## config.mk

```make
export PLATFORM = ihp-sg13g2
export DESIGN_NAME = register_bank_mp
export DESIGN_NICKNAME = d
export VERILOG_FILES = /design/src/rtl/register_bank_mp_pkg.sv /design/src/rtl/register_bank_mp_dump_seq.sv /design/src/rtl/register_bank_mp.sv
export SDC_FILE = /design/constraint.sdc
export NUM_CORES = 2
export LEC_CHECK = 0
export BUFFER_PORTS_ARGS = -buffer_cell sg13g2_buf_4
export CELL_PAD_IN_SITES_DETAIL_PLACEMENT = 0
export CELL_PAD_IN_SITES_GLOBAL_PLACEMENT = 2
export CORE_MARGIN = 22
export CORE_UTILIZATION = 40
export CTS_CLUSTER_DIAMETER = 200
export DETAILED_ROUTE_END_ITERATION = 7
export PLACE_DENSITY_LB_ADDON = 0.05
export SETUP_SLACK_MARGIN = 0.4
export SLEW_MARGIN = 25
export SYNTH_ARGS = -nofsm -noshare
export SYNTH_HDL_FRONTEND = slang
export SYNTH_SLANG_ARGS = --single-unit
```

## constraint.sdc

```tcl
create_clock -name i_clk -period 2.94 [get_ports i_clk]
set_input_delay 0.588 -clock i_clk [delete_from_list [all_inputs] [get_ports i_clk]]
set_output_delay 0.588 -clock i_clk [all_outputs]
set_load 0.02 [all_outputs]
```

## src/rtl/register_bank_mp_pkg.sv

```systemverilog
// register_bank_mp_pkg: shared dump FSM states and default geometry for the register bank
package register_bank_mp_pkg;

    typedef enum logic [1:0] {
        IDLE   = 2'd0,
        STREAM = 2'd1,
        DONE   = 2'd2
    } dump_state_e;

    localparam int NB_DATA_DEF = 32;
    localparam int NB_REG_DEF  = 5;

endpackage

```

## src/rtl/register_bank_mp_dump_seq.sv

```systemverilog
// register_bank_mp_dump_seq: streams every bank entry over valid/ready, one beat per handshake
module register_bank_mp_dump_seq
    import register_bank_mp_pkg::*;
#(
    parameter int NB_DATA = NB_DATA_DEF,
    parameter int NB_REG  = NB_REG_DEF
) (
    input  logic               i_clk,
    input  logic               i_reset,
    input  logic               i_dump_start,
    input  logic               i_dump_ready,
    input  logic [NB_DATA-1:0] i_rd_data,
    output logic [NB_REG-1:0]  o_rd_addr,
    output logic               o_dump_valid,
    output logic [NB_REG-1:0]  o_dump_index,
    output logic [NB_DATA-1:0] o_dump_data,
    output logic               o_dump_busy,
    output logic               o_dump_done
);

    dump_state_e        state_q;
    logic               valid_q;
    logic               busy_q;
    logic               done_q;
    logic [NB_REG-1:0]  index_q;
    logic [NB_DATA-1:0] data_q;
    logic               last;
    logic               hs;

    // Last beat is the all-ones index, so the counter never has to wrap
    assign last = &index_q;
    assign hs   = valid_q & i_dump_ready;

    // The bank is asked for the entry that the next load will capture
    assign o_rd_addr = (state_q == IDLE) ? '0 : index_q + 1'b1;

    // Dump FSM: index and data only move on a handshake, so a stalled beat stays frozen
    always_ff @(posedge i_clk) begin
        if (i_reset) begin
            state_q <= IDLE;
            valid_q <= 1'b0;
            busy_q  <= 1'b0;
            done_q  <= 1'b0;
            index_q <= '0;
            data_q  <= '0;
        end else begin
            case (state_q)
                IDLE: if (i_dump_start) begin
                    state_q <= STREAM;
                    valid_q <= 1'b1;
                    busy_q  <= 1'b1;
                    index_q <= '0;
                    data_q  <= i_rd_data;
                end
                STREAM: if (hs) begin
                    if (last) begin
                        state_q <= DONE;
                        valid_q <= 1'b0;
                        done_q  <= 1'b1;
                    end else begin
                        index_q <= index_q + 1'b1;
                        data_q  <= i_rd_data;
                    end
                end
                DONE: begin
                    state_q <= IDLE;
                    busy_q  <= 1'b0;
                    done_q  <= 1'b0;
                end
                default: state_q <= IDLE;
            endcase
        end
    end

    assign o_dump_valid = valid_q;
    assign o_dump_index = index_q;
    assign o_dump_data  = data_q;
    assign o_dump_busy  = busy_q;
    assign o_dump_done  = done_q;

endmodule

```

## src/rtl/register_bank_mp.sv

```systemverilog
// register_bank_mp: multi-read-port register file with write bypass, optional zero r0 and a dump engine
module register_bank_mp
    import register_bank_mp_pkg::*;
#(
    parameter int NB_DATA  = NB_DATA_DEF,
    parameter int NB_REG   = NB_REG_DEF,
    parameter int N_READ   = 2,
    parameter int ZERO_REG = 1,
    parameter int BYPASS   = 1
) (
    input  logic                      i_clk,
    input  logic                      i_reset,
    input  logic [N_READ*NB_REG-1:0]  i_read_addr,
    output logic [N_READ*NB_DATA-1:0] o_read_data,
    input  logic                      i_write_enable,
    input  logic [NB_REG-1:0]         i_write_reg,
    input  logic [NB_DATA-1:0]        i_write_data,
    input  logic                      i_dump_start,
    input  logic                      i_dump_ready,
    output logic                      o_dump_valid,
    output logic [NB_REG-1:0]         o_dump_index,
    output logic [NB_DATA-1:0]        o_dump_data,
    output logic                      o_dump_busy,
    output logic                      o_dump_done
);

    localparam int DEPTH  = 2 ** NB_REG;
    localparam int N_PORT = N_READ + 1;

    logic [NB_DATA-1:0] regs_q [DEPTH];
    logic [NB_REG-1:0]  rd_addr [N_PORT];
    logic [NB_DATA-1:0] rd_data [N_PORT];
    logic [NB_REG-1:0]  dump_addr;
    logic               write_en_d;

    // Writes to r0 are discarded when it is the hardwired zero register
    assign write_en_d = i_write_enable && !(ZERO_REG != 0 && i_write_reg == '0);

    // Storage: reset clears the whole bank and wins over a pending write
    always_ff @(posedge i_clk) begin
        if (i_reset) begin
            for (int i = 0; i < DEPTH; i++) regs_q[i] <= '0;
        end else if (write_en_d) begin
            regs_q[i_write_reg] <= i_write_data;
        end
    end

    // The dump engine gets an extra read port so it never steals an external one
    genvar k;
    generate
        for (k = 0; k < N_PORT; k++) begin : g_rd
            if (k < N_READ) begin : g_ext
                assign rd_addr[k] = i_read_addr[k*NB_REG +: NB_REG];
                assign o_read_data[k*NB_DATA +: NB_DATA] = rd_data[k];
            end else begin : g_dump
                assign rd_addr[k] = dump_addr;
            end
            assign rd_data[k] = (ZERO_REG != 0 && rd_addr[k] == '0) ? '0 :
                                (BYPASS != 0 && i_write_enable && rd_addr[k] == i_write_reg) ? i_write_data :
                                regs_q[rd_addr[k]];
        end
    endgenerate

    register_bank_mp_dump_seq #(
        .NB_DATA (NB_DATA),
        .NB_REG  (NB_REG)
    ) u_dump (
        .i_clk        (i_clk),
        .i_reset      (i_reset),
        .i_dump_start (i_dump_start),
        .i_dump_ready (i_dump_ready),
        .i_rd_data    (rd_data[N_READ]),
        .o_rd_addr    (dump_addr),
        .o_dump_valid (o_dump_valid),
        .o_dump_index (o_dump_index),
        .o_dump_data  (o_dump_data),
        .o_dump_busy  (o_dump_busy),
        .o_dump_done  (o_dump_done)
    );

endmodule

```

Word-level counts from Yosys, hierarchy flattened:

Memory sizes are Yosys's and may differ from the RTL's.
Index checks and enable logic that the tools add are counted.

* bitwise gates (word level): 1
* $add $sub $neg: 1
* equal/unequal tests: 9
* muxes and demuxes: 35
* reductions and logical operators: 20

Operators with widths (count)
* 2-to-1 mux 32 bit: 10
* case mux 32 bit (2 select lines): 1
* OR reduction 32 bit: 1
* 2-to-1 mux 5 bit: 5
* logical NOT 5 bit: 4
* equality test 5 bit: 3
* 2-to-1 mux 1 bit: 11
* case mux 5 bit (2 select lines): 1
* AND reduction 4 bit: 2
* 2-to-1 mux 2 bit: 3
* case mux 1 bit (2 select lines): 3
* AND reduction 3 bit: 2
* nonzero test 2 bit: 3
* adder 5 x 1 -> 5 bit, second input constant: 1
* AND reduction 5 bit: 1
* logical AND 1 bit: 4
* != test 2 x 1 -> 1 bit, second input constant: 2
* != test 2 bit, second input constant: 2
* case mux 2 bit (2 select lines): 1
* equality test 2 x 1 -> 1 bit, second input constant: 1
* equality test 2 bit, second input constant: 1
* logical NOT 2 bit: 1
* AND reduction 2 bit: 1
* bitwise AND 1 bit: 1
* logical NOT 1 bit: 1

* output and inout port bits: 104
* memories: 1
* register bits: 42
* bits of input ports: 52
* bits in writable memories: 1024
* word-level logic and storage cells: 73

Memories
* regs_q: depth 32, width 32, rd ports 3, clocked after Yosys merged registers in 0, write ports 32, RTL line register_bank_mp.sv:30 `logic [NB_DATA-1:0] regs_q [DEPTH];`

Longest topological paths before layout:

* depth after elaboration: 9
* gate-level depth with buffers: 14
* depth with buffers taken out: 7

Modules after synthesis:

A second synthesis with hierarchy kept.

* cells, all modules: 8376
* area, all modules: 142885.4 µm²

Modules (own cells, without submodules)
* register_bank_mp: seq. area each 48596.9 µm², area an instance 139136.9 µm², cells each 8166, instances 1
* register_bank_mp_dump_seq: seq. area each 2057.5 µm², area an instance 3748.5 µm², cells each 210, instances 1

Worst setup path before layout:

No wires, ideal clock.

* path type: input -> output
* start: input i_read_addr[7]
* end: output o_read_data[58]
* setup slack: 0.464 ns
* path buffers: 5
* cell stages on the path: 10
* arrival: 1.888 ns
* required time: 2.352 ns
* cells stage by stage: buf_2 -> buf_2 -> buf_2 -> buf_4 -> mux4_1 -> mux4_1 -> nand2b_1 -> o21ai_1 -> a21oi_1 -> buf_1

RTL lines
* start, declared: RTL line register_bank_mp.sv:13 `input logic [N_READ*NB_REG-1:0] i_read_addr,`
* end, declared: RTL line register_bank_mp.sv:14 `output logic [N_READ*NB_DATA-1:0] o_read_data,`

Worst setup path in the final report:

* start: input i_read_addr[2]
* end: output o_read_data[1]

* longest elaborated chain between the ends: 4
* elaborated cells on any way between the ends: 6
* classes of those cells: 1 x eq/ne; 2 x mux; 2 x reduce/logical; 1 x memory

RTL lines
* branches (longest 3 deep; another with memory read (32 x 32 bit))
* 2-to-1 mux 32 bit *: RTL line register_bank_mp.sv:58 `assign rd_data[k] = (ZERO_REG != 0 && rd_addr[k] == '0) ? '0 :`

Every way passes the cells marked *.

==> metrics.yaml <==
final_common_cell: "nand2_1"
syn_avg_cell_area_sq_um: 15.3
synth_top_cell_area_share: 0.371
cts.clk_slew.worst_paths_ns: 0.02
worstHoldPathType: "register to register"
drt_first_pass_iters: 5
dr_total_vias: 71000
remaining_drc_errors: 0
grt_usage: 0.168
cpMaxStageDelayCell: "o21ai_1"
nets: 10100
cts_buffers: 179
drv_fanout: 3
power_density_mw_per_mm2: 230
cp_cell_sequence: "buf_16 -> buf_1 -> buf_16 -> buf_16 -> buf_2 -> mux4_1 -> mux4_1 -> and2_1 -> a21oi_2 -> o21ai_1 -> buf_8 -> buf_16"
cts_tree: "built"
viasPerCell: 7.06
p_total_w: 0.0370
path_common_cell: "buf_16"
grt_max_degree: 17
whs_ns: 0.281
r2r_start: "u_dump.o_dump_index[0]"
grt_pass1_vias: 67300
synth_area_leaders: "dfrbpq_1 (37%), mux4_1 (14%), nand2_1 (11%), o21ai_1 (8.7%), buf_1 (7.2%)"
end_kind: "output pin"
r2r_cells: 10
wirelength_um: 532000
chipWidth_um: 628
crit_path_start: "i_read_addr[2]"
antenna_found_initial: 11
cpPeakStageDelay_ns: 0.48
cts_sinks: 1034
die_height_um: 628
coreArea_sq_mm: 0.340
metal2_length_um: 232000
violations: "fanout limit, setup timing"
cap_violations: 0
wl_per_cell_um: 52.8
worst_pin_slew_ns: 0.931
grt_pass1_wl_um: 698000
routed-wl-metal4_um: 35800
gp_congestion: 0.561
overflow: 0
fin_crit_ns: 2.94
ys_ff_latch: 1034
rows: 154
antenna_left: 0
io_pins: 156
highest_layer: "Metal5"
p_leak_nw: 12200
rsz0062_at_grt: "yes"
max_freq_mhz: 340
setup_violations: 1
yosys.area.top_type: "dfrbpq_1"
htree_num_levels: 5
slew_headroom: 0.629
nWellTaps: 0
final_cell_mix: "nand2_1 (2,098), o21ai_1 (1,311), tiehi (1,034)"
min_period_over_period: 1.00
dpl.hpwl_um: 423000
crit_type: "primary input to output pin"
cp_max_fo: 5
yosys_warnings: 1
cts_root_buffer: "buf_16"
syn_to_final_growth_pct: 17.6
portBuffers: 155
crit_required_ns: 2.35
clockBufferDepth: 4
start_kind: "primary input"
design.die.area_sq_mm: 0.395
ys.flop_type: "dfrbpq_1"
max-vdd-ir-drop_v: 0.0166
clk_latency_ns: 0.45
timing.rr.end: "u_dump.o_dump_data[19]"
drt-initial-drc-count: 6398
yosysSeqAreaShare: 0.371
route.metal3.wl_um: 258000
drv_slew: 0
skew_ns: 0.0144
drive_gt1_frac: 0.122
crit_end: "o_read_data[1]"
start_util: 0.402
rrSetupSlack_ns: 0.42
fin_ws_ns: -0.00340
synthCells: 8920
ys_types: 39
synthesis.area_sq_mm: 0.137
crit_arrival_ns: 2.36
finalHoldViolCount: 0
outcome: "complete, but fails checks"
per-stage QoR:
| stage | TNS [ns] | util | std cells | instance area, sq um | worst slack (ns) |
|---|---|---|---|---|---|
| after floorplan | 0 | - | 9953 | 144000 | 0.464 |
| after global placement | -2.47 | 0.425 | 9737 | 144000 | -0.477 |
| after detailed placement | -2.37 | 0.425 | 9737 | 144000 | -0.467 |
| after CTS | -0.355 | 0.463 | 9987 | 157000 | -0.138 |
| after global routing | -0.405 | 0.472 | 10000 | 160000 | -0.193 |
| final | -0.00340 | 0.472 | 10100 | 161000 | -0.00340 |
report_power, final:
| group | internal (W) | switching [W] |
|---|---|---|
| Clock | 0.00902 | 0.00505 |
| Combinational | 0.00170 | 0.00190 |
| Sequential | 0.0192 | 0.0000824 |
| Total | 0.0299 | 0.00703 |
kinds of logic after synthesis:
family	Yosys count	synth area share
multiplexers	837	0.184
buffers and inverters	2080	0.130
other	1	0.0000531
AND/OR/NAND/NOR	2980	0.171
flip-flops	1034	0.371
XOR/XNOR	22	0.00234
AO/OA/AOI/OAI	1966	0.142
cell usage after synthesis, types with 149 or more instances:
| master | count |
|---|---|
| mux4_1 | 501 |
| mux2_1 | 336 |
| a21oi_1 | 237 |
| buf_1 | 1352 |
| buf_2 | 372 |
| o21ai_1 | 1311 |
| nor3_1 | 161 |
| nor2_1 | 182 |
| a221oi_1 | 184 |
| a22oi_1 | 149 |
| dfrbpq_1 | 1034 |
| nand2_1 | 2110 |
| buf_4 | 215 |
worst max-delay path, delay by kind of cell:
kind / cells / cell delay (ns)
AO/OA/AOI/OAI: 2 / 0.52
buffers and inverters: 7 / 0.74
multiplexers: 2 / 0.39
AND/OR/NAND/NOR: 1 / 0.10
sequential cells by signal (all words and copies together), names as in the netlist:
name,flops
u_dump.state_q,2
u_dump.o_dump_valid,1
u_dump.o_dump_index,5
u_dump.o_dump_done,1
u_dump.o_dump_busy,1
u_dump.o_dump_data,32
regs_q,992
how the worst min path moves through the flow:
| stage | end | from | cells past startpoint | slack (ns) |
|---|---|---|---|---|
| floorplan | u_dump.o_dump_busy | u_dump.o_dump_busy | 2 | 0.32 |
| global placement | u_dump.o_dump_busy | u_dump.o_dump_busy | 2 | 0.28 |
| detailed placement | u_dump.o_dump_busy | u_dump.o_dump_busy | 2 | 0.28 |
| CTS | u_dump.state_q[0] | i_dump_start | 3 | 0.16 |
| global route | u_dump.state_q[0] | i_dump_start | 3 | 0.17 |
| finish | u_dump.o_dump_busy | u_dump.o_dump_busy | 2 | 0.28 |
per-layer routing:
metal | vias up | global-route usage
Metal3 | 3680 | 0.295
Metal2 | 34500 | 0.363
Metal4 | 186 | 0.0110
Metal1 | 32600 | -
Metal5 | - | 0.00689
cell type report:
| class | instances | area, sq um |
|---|---|---|
| multi-input cells | 5805 | 68800 |
| repair buffers | 1879 | 24600 |
| inverters | 113 | 637 |
| flip-flops and latches | 1034 | 50700 |
| fillers | 20100 | 179000 |
| tie cells | 1034 | 7500 |
| diodes | 18 | 98.0 |
| clock buffers | 182 | 8260 |
timing repair:
| action | in CTS | in global routing |
|---|---|---|
| hold buffers | 0 | 0 |
| resized for setup | 488 | 257 |
| pin swaps | 130 | 112 |
| setup buffers | 68 | 60 |
| endpoints found under the setup margin | 96 | 94 |
| cloned | 0 | 0 |
Power figures use the tool's default switching activity.
